### config.mk
export PLATFORM = ihp-sg13g2
export DESIGN_NAME = mem_port_arbiter
export DESIGN_NICKNAME = d
export VERILOG_FILES = /design/src/rtl/mem_port_arbiter_pkg.sv /design/src/rtl/arb_timeout_counter.sv /design/src/rtl/mem_port_arbiter.sv
export SDC_FILE = /design/constraint.sdc
export NUM_CORES = 1
export LEC_CHECK = 0
export BUFFER_PORTS_ARGS = -buffer_cell sg13g2_buf_2
export CAP_MARGIN = 20
export CORE_MARGIN = 24
export CORE_UTILIZATION = 46
export DETAILED_ROUTE_END_ITERATION = 10
export GPL_TIMING_DRIVEN = 0
export HOLD_SLACK_MARGIN = 0.06
export PLACE_DENSITY_LB_ADDON = 0.3
export SLEW_MARGIN = 10
export SYNTH_ARGS = -nofsm -noshare
export SYNTH_HDL_FRONTEND = slang
export SYNTH_SLANG_ARGS = --single-unit
### constraint.sdc
create_clock -name clk -period 2.7 [get_ports clk]
set_input_delay 0.135 -clock clk [delete_from_list [all_inputs] [get_ports clk]]
set_output_delay 0.135 -clock clk [all_outputs]
set_load 0.03 [all_outputs]
### src/rtl/mem_port_arbiter_pkg.sv
// Shared definitions for the IF/MEM memory port arbiter.
// Holds the FSM state encoding, default widths and default arbitration limits.
package mem_port_arbiter_pkg;

    localparam int unsigned ADDR_LEN         = 32;
    localparam int unsigned DATA_LEN         = 32;
    localparam int unsigned ARB_STARVE_LIMIT = 4;
    localparam int unsigned ARB_TIMEOUT      = 64;

    typedef enum logic [1:0] {
        ARB_IDLE   = 2'd0,
        ARB_BUSY_I = 2'd1,
        ARB_BUSY_D = 2'd2
    } arb_state_t;

endpackage

### src/rtl/arb_timeout_counter.sv
// Saturating up-counter with synchronous clear/load and a terminal-count flag.
// Ports:
//   clk, rst    clock, asynchronous active-high reset (count -> 0)
//   clr         synchronous clear (highest priority)
//   load        synchronous load of load_val
//   inc         increment by one; holds once count == LIMIT
//   tc_c        combinational flag, count == LIMIT
module arb_timeout_counter #(
    parameter int unsigned LIMIT = 63,
    localparam int unsigned W    = (LIMIT > 0) ? $clog2(LIMIT + 1) : 1
) (
    input  logic         clk,
    input  logic         rst,
    input  logic         clr,
    input  logic         load,
    input  logic [W-1:0] load_val,
    input  logic         inc,
    output logic         tc_c
);

    logic [W-1:0] count;

    assign tc_c = (count == W'(LIMIT));

    // Count register; saturates at LIMIT.
    always_ff @(posedge clk or posedge rst) begin
        if (rst) begin
            count <= '0;
        end else if (clr) begin
            count <= '0;
        end else if (load) begin
            count <= load_val;
        end else if (inc && !tc_c) begin
            count <= count + W'(1);
        end
    end

endmodule

### src/rtl/mem_port_arbiter.sv
// Arbitrates one single-port, variable-latency memory between instruction
// fetch (read-only) and the load/store stage. Data wins ties unless the fetch
// has been passed over STARVE_LIMIT times in a row; a watchdog aborts any
// transaction that sees no m_ready for TIMEOUT cycles.
// Ports:
//   clk, rst                       clock, asynchronous active-high reset
//   if_req/if_addr                 fetch request (level) and address
//   if_done/if_rdata               fetch completion pulse and instruction
//   d_req/d_we/d_addr/d_wdata      data request (level), store flag, address, data
//   d_done/d_rdata                 data completion pulse and load data
//   err                            timeout pulse, coincident with the done pulse
//   m_req/m_we/m_addr/m_wdata      shared memory command, held until m_ready
//   m_rdata/m_ready                shared memory response
module mem_port_arbiter
    import mem_port_arbiter_pkg::*;
#(
    parameter int unsigned ADDR_W       = ADDR_LEN,
    parameter int unsigned DATA_W       = DATA_LEN,
    parameter int unsigned STARVE_LIMIT = ARB_STARVE_LIMIT,
    parameter int unsigned TIMEOUT      = ARB_TIMEOUT
) (
    input  logic              clk,
    input  logic              rst,
    input  logic              if_req,
    input  logic [ADDR_W-1:0] if_addr,
    output logic              if_done,
    output logic [DATA_W-1:0] if_rdata,
    input  logic              d_req,
    input  logic              d_we,
    input  logic [ADDR_W-1:0] d_addr,
    input  logic [DATA_W-1:0] d_wdata,
    output logic              d_done,
    output logic [DATA_W-1:0] d_rdata,
    output logic              err,
    output logic              m_req,
    output logic              m_we,
    output logic [ADDR_W-1:0] m_addr,
    output logic [DATA_W-1:0] m_wdata,
    input  logic [DATA_W-1:0] m_rdata,
    input  logic              m_ready
);

    arb_state_t state, state_nxt;

    logic              m_req_nxt;
    logic              m_we_nxt;
    logic [ADDR_W-1:0] m_addr_nxt;
    logic [DATA_W-1:0] m_wdata_nxt;
    logic              if_done_nxt;
    logic              d_done_nxt;
    logic              err_nxt;
    logic [DATA_W-1:0] if_rdata_nxt;
    logic [DATA_W-1:0] d_rdata_nxt;

    logic timer_clr, timer_inc, timer_tc;
    logic starve_clr, starve_inc, starve_tc;
    logic if_elig, d_elig, pick_i, pick_d;

    // A requester is masked while its own done pulse is visible, so a level
    // request still high in that cycle is not granted a second time.
    assign if_elig = if_req & ~if_done;
    assign d_elig  = d_req & ~d_done;
    assign pick_i  = if_elig & (~d_elig | starve_tc);
    assign pick_d  = d_elig & ~pick_i;

    // Watchdog: terminal count one below TIMEOUT so the abort edge lands
    // exactly TIMEOUT busy cycles after the grant.
    arb_timeout_counter #(
        .LIMIT (TIMEOUT - 1)
    ) u_timer (
        .clk      (clk),
        .rst      (rst),
        .clr      (timer_clr),
        .load     (1'b0),
        .load_val ('0),
        .inc      (timer_inc),
        .tc_c     (timer_tc)
    );

    // Consecutive data grants taken while a fetch was waiting.
    arb_timeout_counter #(
        .LIMIT (STARVE_LIMIT)
    ) u_starve (
        .clk      (clk),
        .rst      (rst),
        .clr      (starve_clr),
        .load     (1'b0),
        .load_val ('0),
        .inc      (starve_inc),
        .tc_c     (starve_tc)
    );

    // State register.
    always_ff @(posedge clk or posedge rst) begin
        if (rst) begin
            state <= ARB_IDLE;
        end else begin
            state <= state_nxt;
        end
    end

    // Next-state and next-output logic.
    always_comb begin
        state_nxt    = state;
        m_req_nxt    = m_req;
        m_we_nxt     = m_we;
        m_addr_nxt   = m_addr;
        m_wdata_nxt  = m_wdata;
        if_rdata_nxt = if_rdata;
        d_rdata_nxt  = d_rdata;
        if_done_nxt  = 1'b0;
        d_done_nxt   = 1'b0;
        err_nxt      = 1'b0;
        timer_clr    = 1'b0;
        timer_inc    = 1'b0;
        starve_clr   = 1'b0;
        starve_inc   = 1'b0;

        case (state)
            ARB_IDLE: begin
                m_req_nxt = 1'b0;
                if (pick_i || pick_d) begin
                    m_req_nxt = 1'b1;
                    timer_clr = 1'b1;
                    if (pick_i) begin
                        m_we_nxt    = 1'b0;
                        m_addr_nxt  = if_addr;
                        m_wdata_nxt = '0;
                        starve_clr  = 1'b1;
                        state_nxt   = ARB_BUSY_I;
                    end else begin
                        m_we_nxt    = d_we;
                        m_addr_nxt  = d_addr;
                        m_wdata_nxt = d_wdata;
                        starve_inc  = if_req;
                        starve_clr  = ~if_req;
                        state_nxt   = ARB_BUSY_D;
                    end
                end
            end

            ARB_BUSY_I, ARB_BUSY_D: begin
                if (m_ready || timer_tc) begin
                    // Completion or abort; an abort returns zero read data.
                    m_req_nxt = 1'b0;
                    err_nxt   = ~m_ready;
                    state_nxt = ARB_IDLE;
                    if (state == ARB_BUSY_I) begin
                        if_done_nxt  = 1'b1;
                        if_rdata_nxt = m_ready ? m_rdata : '0;
                    end else begin
                        d_done_nxt = 1'b1;
                        if (!m_we) begin
                            d_rdata_nxt = m_ready ? m_rdata : '0;
                        end
                    end
                end else begin
                    timer_inc = 1'b1;
                end
            end

            default: begin
                m_req_nxt = 1'b0;
                state_nxt = ARB_IDLE;
            end
        endcase
    end

    // Output registers.
    always_ff @(posedge clk or posedge rst) begin
        if (rst) begin
            m_req    <= 1'b0;
            m_we     <= 1'b0;
            m_addr   <= '0;
            m_wdata  <= '0;
            if_done  <= 1'b0;
            d_done   <= 1'b0;
            err      <= 1'b0;
            if_rdata <= '0;
            d_rdata  <= '0;
        end else begin
            m_req    <= m_req_nxt;
            m_we     <= m_we_nxt;
            m_addr   <= m_addr_nxt;
            m_wdata  <= m_wdata_nxt;
            if_done  <= if_done_nxt;
            d_done   <= d_done_nxt;
            err      <= err_nxt;
            if_rdata <= if_rdata_nxt;
            d_rdata  <= d_rdata_nxt;
        end
    end

endmodule

### ihp-sg13g2_excerpts/config.mk
# Some lines of ihp-sg13g2/config.mk
# A value set with ?= is a default, which the design's own settings replace.
export DONT_USE_CELLS += \
sg13g2_lgcp_1 \
sg13g2_sighold \
sg13g2_slgcp_1 \
sg13g2_dfrbp_2
export MIN_ROUTING_LAYER    ?= Metal2
export MAX_ROUTING_LAYER    ?= Metal5
### ihp-sg13g2_excerpts/tech.lef
# Some lines of ihp-sg13g2/lef/sg13g2_tech.lef
LAYER Metal1
  TYPE ROUTING ;
  DIRECTION HORIZONTAL ;
  PITCH 0.42 ;
  WIDTH 0.16 ;
END Metal1
LAYER Metal2
  TYPE ROUTING ;
  DIRECTION VERTICAL ;
  PITCH 0.48 ;
  WIDTH 0.20 ;
END Metal2
LAYER Metal3
  TYPE ROUTING ;
  DIRECTION HORIZONTAL ;
  PITCH 0.42 ;
  WIDTH 0.20 ;
END Metal3
LAYER Metal4
  TYPE ROUTING ;
  DIRECTION VERTICAL ;
  PITCH 0.48 ;
  WIDTH 0.20 ;
END Metal4
LAYER Metal5
  TYPE ROUTING ;
  DIRECTION HORIZONTAL ;
  PITCH 0.42 ;
  WIDTH 0.20 ;
END Metal5
# Some lines of ihp-sg13g2/lef/sg13g2_stdcell.lef
SITE CoreSite
  CLASS CORE ;
  SIZE 0.48 BY 3.78 ;
END CoreSite
### ihp-sg13g2_excerpts/setRC.tcl
# Some lines of ihp-sg13g2/setRC.tcl
# kohm/um and pF/um, for estimates until the routed wires are extracted.
set_layer_rc -layer Metal2 -resistance 2.53519E-03 -capacitance 1.69121E-04
set_layer_rc -layer Metal3 -resistance 1.54329E-03 -capacitance 1.82832E-04
set_layer_rc -layer Metal4 -resistance 6.31424E-04 -capacitance 1.66454E-04
set_layer_rc -layer Metal5 -resistance 6.84051E-04 -capacitance 8.57431E-05
set_wire_rc -signal -resistance 2.07259E-03 -capacitance 1.73072E-04
set_wire_rc -clock -resistance 2.48603E-03 -capacitance 1.44812E-04
### ihp-sg13g2_excerpts/cells.lib
/* An excerpt, not the whole library; the values are those that the flow read. Cells: for some kinds
   of gate, the type with the most total area after synthesis of the first run. It also covers part
   of the worst setup path after layout of the first run. Some of that path's arcs have their delay
   table, with only the index points near the path's slews and loads. Of an arc's conditions, only
   those that set its delay on the path are kept. Everything else is left out. */
/* ihp-sg13g2/lib/sg13g2_stdcell_typ_1p20V_25C.lib */
library (sg13g2_stdcell_typ_1p20V_25C) {
  delay_model : table_lookup;
  capacitive_load_unit (1,pf);
  leakage_power_unit : "1pW";
  time_unit : "1ns";
  voltage_unit : "1V";
  nom_temperature : 25;
  nom_voltage : 1.2;
  operating_conditions (sg13g2_stdcell_typ_1p20V_25C) {
    process : 1;
    temperature : 25;
    voltage : 1.2;
  }
  lu_table_template (TIMING_DELAY_7x7ds1) {
    variable_1 : input_net_transition;
    variable_2 : total_output_net_capacitance;
  }
  cell (sg13g2_and2_1) {
    area : 9.072;
    cell_leakage_power : 137.61;
    pin (X) {
      direction : "output";
      function : "(A*B)";
    }
    pin (A) {
      direction : "input";
      capacitance : 0.00254256;
    }
    pin (B) {
      direction : "input";
      capacitance : 0.00253612;
    }
  }
  cell (sg13g2_buf_1) {
    area : 7.2576;
    pin (X) {
      direction : "output";
      function : "A";
      timing () {
        related_pin : "A";
        timing_sense : positive_unate;
        timing_type : combinational;
        cell_rise (TIMING_DELAY_7x7ds1) {
          index_1 ("0.0186, 0.0966");
          index_2 ("0.039, 0.0648");
          values ( \
            "0.158891, 0.230819", \
            "0.192875, 0.26469" \
          );
        }
      }
    }
    pin (A) {
      direction : "input";
      capacitance : 0.00226339;
    }
  }
  cell (sg13g2_buf_2) {
    area : 9.072;
    pin (X) {
      direction : "output";
      function : "A";
      timing () {
        related_pin : "A";
        timing_sense : positive_unate;
        timing_type : combinational;
        cell_rise (TIMING_DELAY_7x7ds1) {
          index_1 ("0.0186, 0.0966, 0.174, 0.3294");
          index_2 ("0.001, 0.0468");
          values ( \
            "0.0560683, 0.126202", \
            "0.0935084, 0.164723", \
            "0.117733, 0.190429", \
            "0.152792, 0.229717" \
          );
        }
        cell_fall (TIMING_DELAY_7x7ds1) {
          index_1 ("0.0186, 0.0966");
          index_2 ("0.001, 0.0468");
          values ( \
            "0.0610477, 0.122568", \
            "0.0973287, 0.160149" \
          );
        }
      }
    }
    pin (A) {
      direction : "input";
      capacitance : 0.00261926;
    }
  }
  cell (sg13g2_dfrbpq_1) {
    area : 48.9888;
    cell_leakage_power : 510.516;
    pin (Q) {
      direction : "output";
      function : "IQ";
      timing () {
        related_pin : "CLK";
        timing_sense : non_unate;
        timing_type : rising_edge;
        cell_rise (TIMING_DELAY_7x7ds1) {
          index_1 ("0.0186, 0.0966, 0.174");
          index_2 ("0.001, 0.0234");
          values ( \
            "0.156312, 0.221556", \
            "0.193883, 0.259702", \
            "0.219552, 0.28525" \
          );
        }
      }
    }
    pin (CLK) {
      direction : "input";
      capacitance : 0.00276968;
    }
    pin (D) {
      direction : "input";
      capacitance : 0.00141962;
    }
    pin (RESET_B) {
      direction : "input";
      capacitance : 0.00508666;
    }
    ff (IQ,IQN) {
      clear : "RESET_B'";
      clocked_on : "CLK";
      next_state : "D";
    }
  }
  cell (sg13g2_nand2_1) {
    area : 7.2576;
    cell_leakage_power : 81.2456;
    pin (Y) {
      direction : "output";
      function : "!(A*B)";
      timing () {
        related_pin : "B";
        timing_sense : negative_unate;
        timing_type : combinational;
        cell_fall (TIMING_DELAY_7x7ds1) {
          index_1 ("0.0966, 0.174, 0.3294, 0.6408");
          index_2 ("0.001, 0.0234");
          values ( \
            "0.0596944, 0.16506", \
            "0.0739712, 0.196359", \
            "0.0923331, 0.247586", \
            "0.116725, 0.327295" \
          );
        }
      }
    }
    pin (A) {
      direction : "input";
      capacitance : 0.00288593;
    }
    pin (B) {
      direction : "input";
      capacitance : 0.00297812;
    }
  }
  cell (sg13g2_nor2b_1) {
    area : 9.072;
    pin (Y) {
      direction : "output";
      function : "!(A+!B_N)";
      timing () {
        related_pin : "A";
        timing_sense : negative_unate;
        timing_type : combinational;
        cell_fall (TIMING_DELAY_7x7ds1) {
          index_1 ("0.0186, 0.0966");
          index_2 ("0.001, 0.0234");
          values ( \
            "0.0218649, 0.0737125", \
            "0.0430792, 0.119788" \
          );
        }
      }
    }
    pin (A) {
      direction : "input";
      capacitance : 0.00292348;
    }
    pin (B_N) {
      direction : "input";
      capacitance : 0.00226593;
    }
  }
  cell (sg13g2_o21ai_1) {
    area : 9.072;
    cell_leakage_power : 126.64;
    pin (Y) {
      direction : "output";
      function : "!((A1+A2)*B1)";
      timing () {
        related_pin : "B1";
        timing_sense : negative_unate;
        timing_type : combinational;
        when : "(!A1 * A2)";
        cell_rise (TIMING_DELAY_7x7ds1) {
          index_1 ("0.0186, 0.0966, 0.174");
          index_2 ("0.001, 0.0234");
          values ( \
            "0.0262113, 0.103863", \
            "0.049992, 0.147256", \
            "0.0625123, 0.18345" \
          );
        }
      }
    }
    pin (A1) {
      direction : "input";
      capacitance : 0.00337155;
    }
    pin (A2) {
      direction : "input";
      capacitance : 0.0033406;
    }
    pin (B1) {
      direction : "input";
      capacitance : 0.00320963;
    }
  }
}
* Use of the excerpt's cells after synthesis of the first run
** Cells by type
- dfrbpq_1 :: count 144, total area 7054.4 µm²
- and2_1 :: count 129, total area 1170.3 µm²
- nand2_1 :: count 134, total area 972.5 µm²
- o21ai_1 :: count 104, total area 943.5 µm²
- buf_2 :: count 21, total area 190.5 µm²
- buf_1 :: count 21, total area 152.4 µm²
- nor2b_1 :: count 3, total area 27.2 µm²
- types not in the excerpt (22) :: count 171, total area 1937.8 µm²
- total :: count 727, total area 12448.6 µm²

* Slew, load and delay along the final worst setup path of the first run
Extracted parasitics: loads include the wires, and delays are computed at the effective capacitance, not at the whole load.
** Launch
- Path type :: reg-to-reg
- Launch clock arrival :: 0.3656 ns
** Arcs
- dfrbpq_1 :: pins CLK to Q, edge in and out rise to rise, wire delay to the input 0.0000 ns, slew at the input 0.0265 ns, fanout 3, load 0.0106 pF, arc delay 0.1881 ns
- nor2b_1 :: pins A to Y, edge in and out rise to fall, wire delay to the input 0.0001 ns, slew at the input 0.0523 ns, fanout 1, load 0.0052 pF, arc delay 0.0427 ns
- buf_2 :: pins A to X, edge in and out fall to fall, wire delay to the input 0.0001 ns, slew at the input 0.0295 ns, fanout 3, load 0.0126 pF, arc delay 0.0818 ns
- buf_1 :: pins A to X, edge in and out fall to fall, wire delay to the input 0.0001 ns, slew at the input 0.0318 ns, fanout 8, load 0.0421 pF, arc delay 0.1551 ns
- o21ai_1 :: pins A2 to Y, edge in and out fall to rise, wire delay to the input 0.0003 ns, slew at the input 0.1348 ns, fanout 1, load 0.0031 pF, arc delay 0.1141 ns
- buf_2 :: pins A to X, edge in and out rise to rise, wire delay to the input 0.0000 ns, slew at the input 0.0848 ns, fanout 3, load 0.0162 pF, arc delay 0.1113 ns
- buf_1 :: pins A to X, edge in and out rise to rise, wire delay to the input 0.0003 ns, slew at the input 0.0452 ns, fanout 8, load 0.0484 pF, arc delay 0.1960 ns
- buf_2 :: pins A to X, edge in and out rise to rise, wire delay to the input 0.0002 ns, slew at the input 0.2020 ns, fanout 3, load 0.0170 pF, arc delay 0.1496 ns
- buf_1 :: pins A to X, edge in and out rise to rise, wire delay to the input 0.0002 ns, slew at the input 0.0508 ns, fanout 8, load 0.0468 pF, arc delay 0.1940 ns
- nand2_1 :: pins B to Y, edge in and out rise to fall, wire delay to the input 0.0010 ns, slew at the input 0.1952 ns, fanout 1, load 0.0072 pF, arc delay 0.1119 ns
- o21ai_1 :: pins B1 to Y, edge in and out fall to rise, wire delay to the input 0.0001 ns, slew at the input 0.0710 ns, fanout 1, load 0.0016 pF, arc delay 0.0448 ns
** At the end point
- Arrival :: 1.7571 ns
- Required time :: 2.9413 ns
- Path slack :: 1.1842 ns

==> metrics.md, run 1 <==
| Metric | Value |
|---|---|
| Status | finished with violations |
| Failing checks | fanout limit |
| First-pass GRT wire length | 53,920 um |
| Crit path max-delay cell type | buf_1 |
| Avg Vias per Cell | between 5 and 6 |
| Period utilization | 0.5614 |
| Mapped Area | 12,450 sq um |
| Metal3 wire length | approximately 15,000 um |
| Most frequent cell after synthesis | dfrbpq_1 |
| Yosys top cell area share | 0.5667 |
| Initial Utilization | 0.4777 |
| Number of antenna violations at the first check in global routing | 0 |
| Hold buffer count at cts | 97 |
| Cells after synthesis | slightly above 700 |
| Placed instance area | between 15,000 and 20,000 sq um |
| Grt ovf | 0 |
| Die Area | ~45,000 sq um |
| Final Power | 10.30 mW |
| Unique masters post-synth | 29 |
| Core area | about 26,000 sq um |
| # Max-Cap Violations | 0 |
| Clk buf depth | 3 |
| Maximum VDD drop | 0.007128 V |
| Final Cell Area | 18,550 sq um |
| Crit-path cells | nor2b_1, buf_2, buf_1, o21ai_1, buf_2, buf_1, buf_2, buf_1, nand2_1, o21ai_1 |
| Clock Root Buffer | buf_8 |
| Drt wl/cell | between 20 and 30 um |
| Area Overhead vs Synth | 49.05% |
| Syn nets | roughly 860 |
| Max-fanout violation count | 1 |
| Post CTS Setup Buffer Count | 0 |
| NumNets Final | 1,346 |
| Hold crit path type | input port to flop |
| Drt total wl | 36,650 um |
| Hold Slack | between 80 and 90 ps |
| Clock transition at the registers of the reported paths | roughly 30 ps |
| Worst path top cell family by delay | buffers and inverters |
| CTS buffer count | 49 |
| Critical Path Fanout Max | 8 |
| Worst Path Buf+Inv | 6 |
| Worst clock skew | ~5.1 ps |
| CTS tree | done |
| TNS Setup | 0 ps |
| Yosys Warn Count | 1 |
| Vias in the first global route | roughly 7,300 |
| Crit path kind | flop to flop |
| Die X | approximately 210 um |
| H-tree depth | 5 |
| IO Pins | 267 |
| Leading area contributor after synthesis | dfrbpq_1 |
| Main flop type after synthesis | dfrbpq_1 |
| Pwr Density | between 500 and 600 nW/um^2 |
| Row count | 42 |
| RSZ-0062 raised after global routing | false |
| Worst-margin pin slew | 314.3 ps |
| Die H | between 200 and 250 um |
| Tap Cells | 0 |
| Critical path required time | 2940 ps |
| Largest net degree at the start of global routing | 17 |
| Clk sink count | roughly 140 |
| Setup violations, final | 0 |
| Detail Route Antenna Nets | 0 |
| Via count | between 6,000 and 7,000 |
| Detailed Routing Iterations Pass 1 | 4 |
| DR DRC count | 0 |
| Fmax | roughly 0.66 GHz |
| Placed cells | 1,064 |
| Register area share after synthesis | 0.5667 |
| Worst stage delay on the critical path | 200 ps |
| Final-report max-slew violation count | 0 |
| Leakage | roughly 640 nW |
| Critical Path Sink Type | flop |
| Resize count post-CTS | 0 |
| Hold Vio Cnt, Final | 0 |
| Worst slew margin relative to its limit | 0.8746 |
| Ranking of synthesized cells by area | dfrbpq_1 57%, and2_1 9.4%, nand2_1 7.8%, o21ai_1 7.6%, a221oi_1 3.8% |
| Clock latency on the worst-skew pair | approximately 370 ps |
| Metal4 WL | ~1500 um |
| Hpwl dp | roughly 28,000 um |
| Tot GR Track Use | 0.1064 |
| Iter 0 DRT Violations | between 300 and 400 |
| Worst EP arrival | 1760 ps |
| Ant. Diodes | 0 |
| Metal2 wire length | between 15,000 and 20,000 um |
| Post-route minimum period | roughly 1500 ps |
| Syn avg cell area | between 15 and 20 sq um |
| Synth top cells by count | 144 x dfrbpq_1, 134 x nand2_1, 129 x and2_1, 104 x o21ai_1, 41 x inv_1 |
| Ratio of cells with drive above 1 in the final layout | 0.2945 |
| Final non-filler cell total | ~1,200 |
| RD Place Congestion | between 0.5 and 0.6 |
| #FFs+latches synth | approximately 140 |
| Worst setup SP type | flop |
| Port Buf Inserts | between 200 and 300 |
-- path summary, 6_finish.rpt --
path                                    startpoint                       to  slack, ps  cells past startpoint
setup / recovery                  d_done$_DFF_PP0_    m_addr[2]$_DFFE_PP0P_       1180                     10
hold reg to reg            m_wdata[28]$_DFFE_PP0P_  m_wdata[28]$_DFFE_PP0P_        280                      2
max in group asynchronous                      rst  if_rdata[4]$_DFFE_PP0P_       1780                      6
setup reg to reg                  d_done$_DFF_PP0_    m_addr[2]$_DFFE_PP0P_       1180                     10
min in group asynchronous                      rst   m_addr[27]$_DFFE_PP0P_        220                      3
hold / removal                          d_addr[31]   m_addr[31]$_DFFE_PP0P_         80                      4
-- worst reg2reg max path: stages, from the launching register on --
cell and delay [ps]:
dfrbpq_1 190, nor2b_1 40, buf_2 80, buf_1 160
o21ai_1 110, buf_2 110, buf_1 200, buf_2 150
buf_1 190, nand2_1 110, o21ai_1 40
-- placed cells by master, fill, tap and decap left out, types with 3 or more instances in the layout --
master	instances
inv_1	56
nor3_1	6
dfrbpq_1	144
a21oi_1	5
a221oi_1	33
buf_2	287
buf_1	92
nand3_1	6
buf_8	41
and2_1	129
buf_16	16
nor2b_1	3
buf_4	8
nor2_1	5
o21ai_1	104
nand2_1	134
a21o_1	36
dlygate4sd3_1	97
nand2b_1	5
-- power by group --
group	switching [mW]	total, mW	internal (mW)
Sequential	0.300	4.49	4.19
Combinational	2.04	3.26	1.22
Clock	0.769	2.54	1.77
Total	3.11	10.3	7.18
-- registers in the layout (all words and copies together) (netlist names) --
name	count
u_timer.count	6
if_done	1
err	1
d_done	1
d_rdata	32
m_addr	32
m_we	1
m_req	1
u_starve.count	3
if_rdata	32
state	2
m_wdata	32
-- per-stage QoR --
step	setup WS, ps	utilization
final	1184	0.7119
after global routing	1033	0.7119
after CTS	1145	0.7119
after detailed placement	1122	0.5901
after global placement	516.9	0.5703
after floorplan	1103	-
-- routing by layer --
| layer | vias up | track usage | part of all wire |
|---|---|---|---|
| Metal1 | 3509 | - | - |
| Metal2 | 3254 | 0.2668 | 0.54 |
| Metal3 | 176 | 0.1608 | 0.42 |
| Metal4 | 0 | 0.01040 | 0.040 |
| Metal5 | - | 0 | 0 |
-- area by class of cell --
class                   instances  area [sq um]
plain buffers                  58         647.7
clock buffers                  49          1504
clock inverters                16         87.09
fillers                      1165          7508
inverters                      41         225.0
multi-input cells             484          4523
flip-flops and latches        144          7054
repair buffers                434          4512
-- cell families (layout without fill, tap and decap cells) --
| family | after synthesis | in the layout | synth area share |
|---|---|---|---|
| simple gates | 301 | 301 | 0.2026 |
| buf+inv | 99 | 598 | 0.06996 |
| xor+xnor | 2 | 2 | 0.002332 |
| mux | 1 | 1 | 0.001458 |
| flops | 144 | 144 | 0.5667 |
| compound gates | 180 | 180 | 0.1570 |
Power figures use the tool's default switching activity.
==> run 2: changes to the inputs <==
Settings changed: ABC_AREA from default to 1, CORE_UTILIZATION 46 to 50.
Clock period 2.7 ns to 1.5 ns, I/O delays scaled along.
==> run 2 against run 1 <==
The flow still finishes with violations (fanout limit). Routed wire length up 15%. Critical path type unchanged. Fmax up 6.7%. Critical endpoint is now d_rdata[25]$_DFFE_PP0P_. Count of clock-buffer cells in the layout unchanged. Clock skew up 1.8 ps. Utilization up 9.5 points. Die area down 9.8%. Via count up 11%.
==> metrics.md, run 2 <==
| Metric | Value |
|---|---|
| Reg2Reg Depth | 12 (+2) |
| Yosys top cell area share | 0.5965 (+0.02979) |
| Hold Vio Cnt, Final | 0 (unchanged) |
| Ratio of cells with drive above 1 in the final layout | 0.2962 (+0.001755) |
| Critical R2R Capture | d_rdata[25]$_DFFE_PP0P_ |
| Worst EP arrival | 1660 ps (-100 ps) |
| Final Power | 18.62 mW (+81%) |
| CTS tree | done |
| Cells after synthesis | 723 (-0.55%) |
| Metal3 wire length | 16,860 um (+10%) |
| CTS buffer count | 49 (unchanged) |
| Tot GR Track Use | 0.1341 (+0.02773) |
| Vias in the first global route | 7,717 (+6.4%) |
| Hold Slack | 260.6 ps (+177.4 ps) |
| Worst stage delay on the critical path | 200 ps (about the same) |
| Maximum VDD drop | 0.01526 V (+110%) |
| Leading area contributor after synthesis | dfrbpq_1 |
| Synth top cells by count | 175 x nand2_1, 144 x dfrbpq_1, 107 x inv_1, 70 x o21ai_1, 39 x nand3_1 |
| Worst setup SP type | flop |
| Largest net degree at the start of global routing | 17 (unchanged) |
| Metal4 WL | 3677 um (+150%) |
| Crit path max-delay cell type | dfrbpq_2 |
| #FFs+latches synth | 144 (unchanged) |
| Max-fanout violation count | 1 (unchanged) |
| Fin worst setup slack | 79.46 ps (-1105 ps) |
| Clock latency on the worst-skew pair | 370 ps (about the same) |
| Syn nets | 857 (-0.46%) |
| Setup violations, final | 0 (unchanged) |
| Register area share after synthesis | 0.5965 (+0.02979) |
| Port Buf Inserts | 265 (-0.38%) |
| Iter 0 DRT Violations | 783 (+96%) |
| Tap Cells | 0 (unchanged) |
| Initial Utilization | 0.5093 (+0.03164) |
| Top layer in use | Metal5 |
| Most frequent cells in the layout | 286 x buf_2, 174 x nand2_1, 143 x dfrbpq_1, 134 x dlygate4sd3_1, 121 x inv_1 |
| NumNets Final | 1,386 (+3.0%) |
| Critical Path Fanout Max | 8 (unchanged) |
| Core area | 23,220 sq um (-11%) |
| Unique masters post-synth | 21 (-28%) |
| Area Overhead vs Synth | 58.35% |
| Crit path kind | flop to flop |
| H-tree depth | 5 (unchanged) |
| Final-report max-slew violation count | 0 (unchanged) |
| Clk sink count | 144 (unchanged) |
| Leakage | 488.6 nW (-24%) |
| Fillers | 799 (-31%) |
| Metal2 wire length | 21,450 um (+8.1%) |
| Hold crit path type | input port to flop |
| Ant. Diodes | 0 (unchanged) |
| First-pass GRT wire length | 61,810 um (+15%) |
| Flop-to-flop setup slack | 80 ps (-1100 ps) |
| Critical Path Sink Type | flop |
| # Max-Cap Violations | 0 (unchanged) |
| Most common cell after layout, fill and taps aside | buf_2 |
| Period utilization | 0.9470 (+0.3856) |
| Hpwl dp | 25,810 um (-7.0%) |
| Crit-path cells | nand2_2, nor3_2, nand3_1, buf_2, nand2_2, buf_8, nand3_1, buf_4, buf_8, buf_1, nand2_1, nand2_1 |
| Detailed Routing Iterations Pass 1 | 5 (+1) |
| Number of antenna violations at the first check in global routing | 0 (unchanged) |
| Post-route minimum period | 1421 ps (-95.26 ps) |
| Die X | 201.8 um (-5.0%) |
| Mapped Area | 11,830 sq um (-5.0%) |
| IO Pins | 267 (unchanged) |
| Worst-margin pin slew | 277.8 ps (-36.52 ps) |
| Clock transition at the registers of the reported paths | 30 ps (about the same) |
| Critical path required time | 1740 ps (-1200 ps) |
| Failing checks | fanout limit |
| RD Place Congestion | 0.5964 (+0.96%) |
| Final core occ | 0.8065 (+0.09457) |
| Row count | 40 (-4.8%) |
| Setup WS pre-CTS | -186.8 ps (-1309 ps) |
| Via count | 7,717 (+11%) |
| Clk buf depth | 3 (unchanged) |
| Yosys Warn Count | 1 (unchanged) |
| DR DRC count | 0 (unchanged) |
| Avg Vias per Cell | 6.096 (+7.7%) |
| Pwr Density | 994.2 nW/um^2 (+79%) |
| Die Area | 40,730 sq um (-9.8%) |
| Grt ovf | 0 (unchanged) |
| Syn avg cell area | 16.36 sq um (-4.5%) |
| Worst Setup EP | d_rdata[25]$_DFFE_PP0P_ |
| Reg2reg start | u_timer.count[0]$_DFFE_PP0P_ |
| Drt total wl | 42,050 um (+15%) |
| Clock Root Buffer | buf_8 |
| Most frequent cell after synthesis | nand2_1 |
| Main flop type after synthesis | dfrbpq_1 |
| Drt wl/cell | 33.22 um (+11%) |
| Worst clock skew | 6.866 ps (+1.777 ps) |
| Die H | 201.8 um (-5.0%) |
| Status | finished with violations |
| Worst slew margin relative to its limit | 0.8892 (+0.01457) |
| Fmax | 0.7040 GHz (+6.7%) |
| Ranking of synthesized cells by area | dfrbpq_1 60%, nand2_1 11%, o21ai_1 5.4%, inv_1 4.9%, nand4_1 3.1% |
| Detail Route Antenna Nets | 0 (unchanged) |
| Critical Path Start | u_timer.count[0]$_DFFE_PP0P_ |
==> run 2: cell count changes in the layout (fill, tap and decap cells not counted), moves of 10 or more <==
cell           before  now
nand2_1           134  174
a21o_1             36    0
o21ai_1           104   70
a221oi_1           33    0
a21oi_1             5   31
nor2_1              5   15
nand3_1             6   39
nand4_1             2   34
inv_1              56  121
dlygate4sd3_1      97  134
a22oi_1             0   32
and2_1            129    1
==> run 2: routing by layer <==
metal	global-route usage	vias to the layer above
Metal5	0	-
Metal4	0.01497	5
Metal3	0.1889	493
Metal2	0.3522	3682
Metal1	-	3537
==> run 2: area by class of cell <==
type                       count  area, sq um  area share
buffer                        52        577.0     0.03080
clock inverter                16        87.09    0.004650
clock buffer                  49         1504     0.08031
timing repair buffer         479         5276      0.2817
multi-input combinational    418         3632      0.1939
sequential                   144         7056      0.3767
inverter                     108        596.9     0.03187
==> run 2: stage by stage <==
| stage | area (sq um) | instances | TNS [ps] |
|---|---|---|---|
| after floorplan | 11830 | 723 | 0 |
| after global placement | 14240 | 988 | 0 |
| after detailed placement | 14770 | 1061 | -6442 |
| after CTS | 18580 | 1261 | 0 |
| after global routing | 18730 | 1266 | -21.50 |
| final | 18730 | 1266 | 0 |
==> run 2: how the worst min path moves through the flow <==
stage / from / endpoint / slack, ps / cells after the start
CTS: if_addr[8] / m_addr[8]$_DFFE_PP0P_ / 230 / 4
global placement: d_wdata[7] / m_wdata[7]$_DFFE_PP0P_ / 250 / 3
detailed placement: d_wdata[23] / m_wdata[23]$_DFFE_PP0P_ / 250 / 3
global route: if_addr[3] / m_addr[3]$_DFFE_PP0P_ / 240 / 4
finish: if_addr[8] / m_addr[8]$_DFFE_PP0P_ / 260 / 4
floorplan: d_wdata[0] / m_wdata[0]$_DFFE_PP0P_ / 180 / 2
==> run 2: critical path: cells and delay by family (launching register included) <==
family / cells / cell delay [ps]
buffers and inverters: 5 / 530
and+or+nand+nor: 7 / 560
DFF: 1 / 200
==> run 2: timing repair <==
item / 4_1_cts / 5_1_grt
gates cloned: 0 / 0
gates resized for setup: 10 / 31
setup buffers: 1 / 6
setup endpoints to repair: 75 / 79
hold buffers: 134 / 0
pin swaps: 1 / 5
hold endpoints to repair: 133 / 0
==> run 2: cells by family (layout without fill, tap and decap cells) <==
| family | count (synthesis) | after routing | share of synthesized area |
|---|---|---|---|
| flops | 144 | 144 | 0.5965 |
| simple gates | 279 | 279 | 0.1916 |
| compound gates | 136 | 136 | 0.1091 |
| buf+inv | 161 | 704 | 0.09911 |
| xor+xnor | 3 | 3 | 0.003682 |
==> run 2: report_power, final <==
group          switching, mW  internal, mW
sequential             0.610          7.39
combinational           3.89          2.07
clock                   1.46          3.19
total                   5.96          12.7
==> run 3: changes to the inputs <==
Settings changed: CAP_MARGIN 20 to default, RECOVER_POWER from default to 50.
==> run 3 against run 2 <==
The run still ends with fanout limit unresolved. Setup slack improved by 15 ps. Sequential power barely moved. Count of clock-buffer cells in the layout unchanged. Hold slack improved by 1.5 ps. First-iteration DRC count increased by 4.7%. Routed wire length fell by 0.30%. Sequential share of layout area rose by 0.51 points. Global-route usage is the same. Critical path type unchanged. Largest power group unchanged.
==> metrics.md, run 3 (synthesis gave the netlist of run 2 again) <==
| Metric | Value |
|---|---|
| Status | finished with violations |
| Failing checks | fanout limit |
| Via count | 7,781 (+0.83%) |
| Leakage | 481.9 nW (-1.4%) |
| RD Place Congestion | 0.5964 (unchanged) |
| Fillers | 901 (+13%) |
| Area Overhead vs Synth | 56.24% |
| Metal3 Use GR | 0.1889 (unchanged) |
| Worst Path Buf+Inv | 5 (unchanged) |
| Drt total wl | 41,930 um (-0.30%) |
| Die H | 201.8 um (unchanged) |
| Fmax | 0.7114 GHz (+1.1%) |
| Period utilization | 0.9371 (-0.009881) |
| Worst EP arrival | 1650 ps (about the same) |
| Worst setup SP type | flop |
| Final-report max-slew violation count | 0 (unchanged) |
| Hold crit path type | input port to flop |
| Ratio of cells with drive above 1 in the final layout | 0.1888 (-0.1074) |
| Crit path kind | flop to flop |
| Maximum VDD drop | 0.01392 V (-8.8%) |
| Clock latency on the worst-skew pair | 370 ps (about the same) |
| Avg Vias per Cell | 6.146 (+0.83%) |
| Post-route minimum period | 1406 ps (-14.82 ps) |
| Initial Utilization | 0.5093 (unchanged) |
| Setup violations, final | 0 (unchanged) |
| NumNets Final | 1,386 (unchanged) |
| Final Power | 18.27 mW (-1.9%) |
| Clk buf depth | 3 (unchanged) |
| Iter 0 DRT Violations | 820 (+4.7%) |
| Tot GR Track Use | 0.1341 (unchanged) |
| Worst slew margin relative to its limit | 0.8928 (+0.003581) |
| First-pass GRT wire length | 61,810 um (unchanged) |
| Critical path required time | 1740 ps (about the same) |
| Max-fanout violation count | 1 (unchanged) |
| Grt ovf | 0 (unchanged) |
| Core area | 23,220 sq um (unchanged) |
| Worst-margin pin slew | 268.8 ps (-8.980 ps) |
| GRT Metal4 Usage | 0.01497 (unchanged) |
| H-tree depth | 5 (unchanged) |
| Most common cell after layout, fill and taps aside | buf_1 |
| Row count | 40 (unchanged) |
| Metal2 usage | 0.3522 (unchanged) |
| Hold Vio Cnt, Final | 0 (unchanged) |
| Worst clock skew | 7.334 ps (+0.4681 ps) |
| CTS buffer count | 49 (unchanged) |
| DR DRC count | 0 (unchanged) |
| Crit path max-delay cell type | dfrbpq_2 |
| Hpwl dp | 25,810 um (unchanged) |
| Final core occ | 0.7957 (-0.01078) |
| Clk sink count | 144 (unchanged) |
| Most Crowded Layer GR | Metal2 |
| Largest net degree at the start of global routing | 17 (unchanged) |
| Metal4 WL | 4061 um (+10%) |
| Worst stage delay on the critical path | 200 ps (about the same) |
| Clock Root Buffer | buf_8 |
| Number of antenna violations at the first check in global routing | 0 (unchanged) |
| # Max-Cap Violations | 0 (unchanged) |
| IO Pins | 267 (unchanged) |
| Critical Path Fanout Max | 8 (unchanged) |
| Ant. Diodes | 0 (unchanged) |
| Detail Route Antenna Nets | 0 (unchanged) |
| Metal2 wire length | 20,910 um (-2.5%) |
| Crit-path cells | nand2_2, nor3_2, nand3_1, buf_2, nand2_2, buf_8, nand3_1, buf_4, buf_8, buf_1, nand2_1, nand2_1 |
| Setup WS pre-CTS | -186.8 ps (unchanged) |
| Worst path top cell family by delay | simple AND/OR/NAND/NOR gates |
| Most frequent cells in the layout | 222 x buf_1, 174 x nand2_1, 151 x buf_2, 143 x dfrbpq_1, 134 x dlygate4sd3_1 |
| Vias in the first global route | 7,717 (unchanged) |
| Tap Cells | 0 (unchanged) |
| Die Area | 40,730 sq um (unchanged) |
| Pwr Density | 988.6 nW/um^2 (-0.57%) |
| Drt wl/cell | 33.12 um (-0.30%) |
| Die X | 201.8 um (unchanged) |
| Critical Path Sink Type | flop |
| Port Buf Inserts | 265 (unchanged) |
| Hold Slack | 262.1 ps (+1.510 ps) |
| CTS tree | done |
| Detailed Routing Iterations Pass 1 | 5 (unchanged) |
| Clock transition at the registers of the reported paths | 30 ps (about the same) |
| Metal3 wire length | 16,950 um (+0.50%) |
| Fin worst setup slack | 94.28 ps (+14.82 ps) |
-- run 3: metal layers --
| metal | vias up | share of wire |
|---|---|---|
| Metal2 | 3677 | 0.50 |
| Metal4 | 4 | 0.097 |
| Metal1 | 3537 | - |
| Metal3 | 563 | 0.40 |
| Metal5 | - | 0.00029 |
-- run 3: stage by stage --
stage | TNS, ps | cells | instance area (sq um)
detailed placement | -6442 | 1061 | 14770
floorplan | 0 | 723 | 11830
finish | 0 | 1266 | 18480
global route | -21.50 | 1266 | 18480
CTS | 0 | 1261 | 18580
global placement | 0 | 988 | 14240
-- run 3: power breakdown --
part	internal, mW	switching [mW]
Combinational	1.76	3.88
Sequential	7.39	0.589
Clock	3.19	1.45
Total	12.3	5.92
-- run 3: worst reg2reg max path, delay by kind of cell (launching register included) --
kind | cells | stage delay (ps)
buffers and inverters | 5 | 530
AND/OR/NAND/NOR | 7 | 550
flip-flops | 1 | 200
-- run 3: layout make-up --
class / count / area, sq um / share of cell area
Timing Repair Buffer: 479 / 5033 / 0.2724
Clock inverter: 16 / 87.09 / 0.004713
Clock buffer: 49 / 1504 / 0.08139
Inverter: 108 / 591.5 / 0.03201
Multi-Input combinational cell: 418 / 3632 / 0.1966
Sequential cell: 144 / 7056 / 0.3818
Buffer: 52 / 575.2 / 0.03112
-- run 3: what timing repair did --
action	CTS	global route
cloned	0	0
endpoints found under the hold margin	133	0
gates resized for setup	10	31
setup buffers	1	6
setup endpoints to repair	75	79
pin swaps	1	5
hold buffers	134	0
-- run 3: path summary, 6_finish.rpt --
check | slack, ps | cells after the start | end | start
max in group asynchronous | 240 | 7 | m_addr[25]$_DFFE_PP0P_ | rst
max | 90 | 12 | d_rdata[25]$_DFFE_PP0P_ | u_timer.count[0]$_DFFE_PP0P_
min | 260 | 4 | m_addr[8]$_DFFE_PP0P_ | if_addr[8]
min reg2reg | 280 | 2 | d_rdata[18]$_DFFE_PP0P_ | d_rdata[18]$_DFFE_PP0P_
max reg2reg | 90 | 12 | d_rdata[25]$_DFFE_PP0P_ | u_timer.count[0]$_DFFE_PP0P_
min in group asynchronous | 440 | 4 | if_rdata[1]$_DFFE_PP0P_ | rst
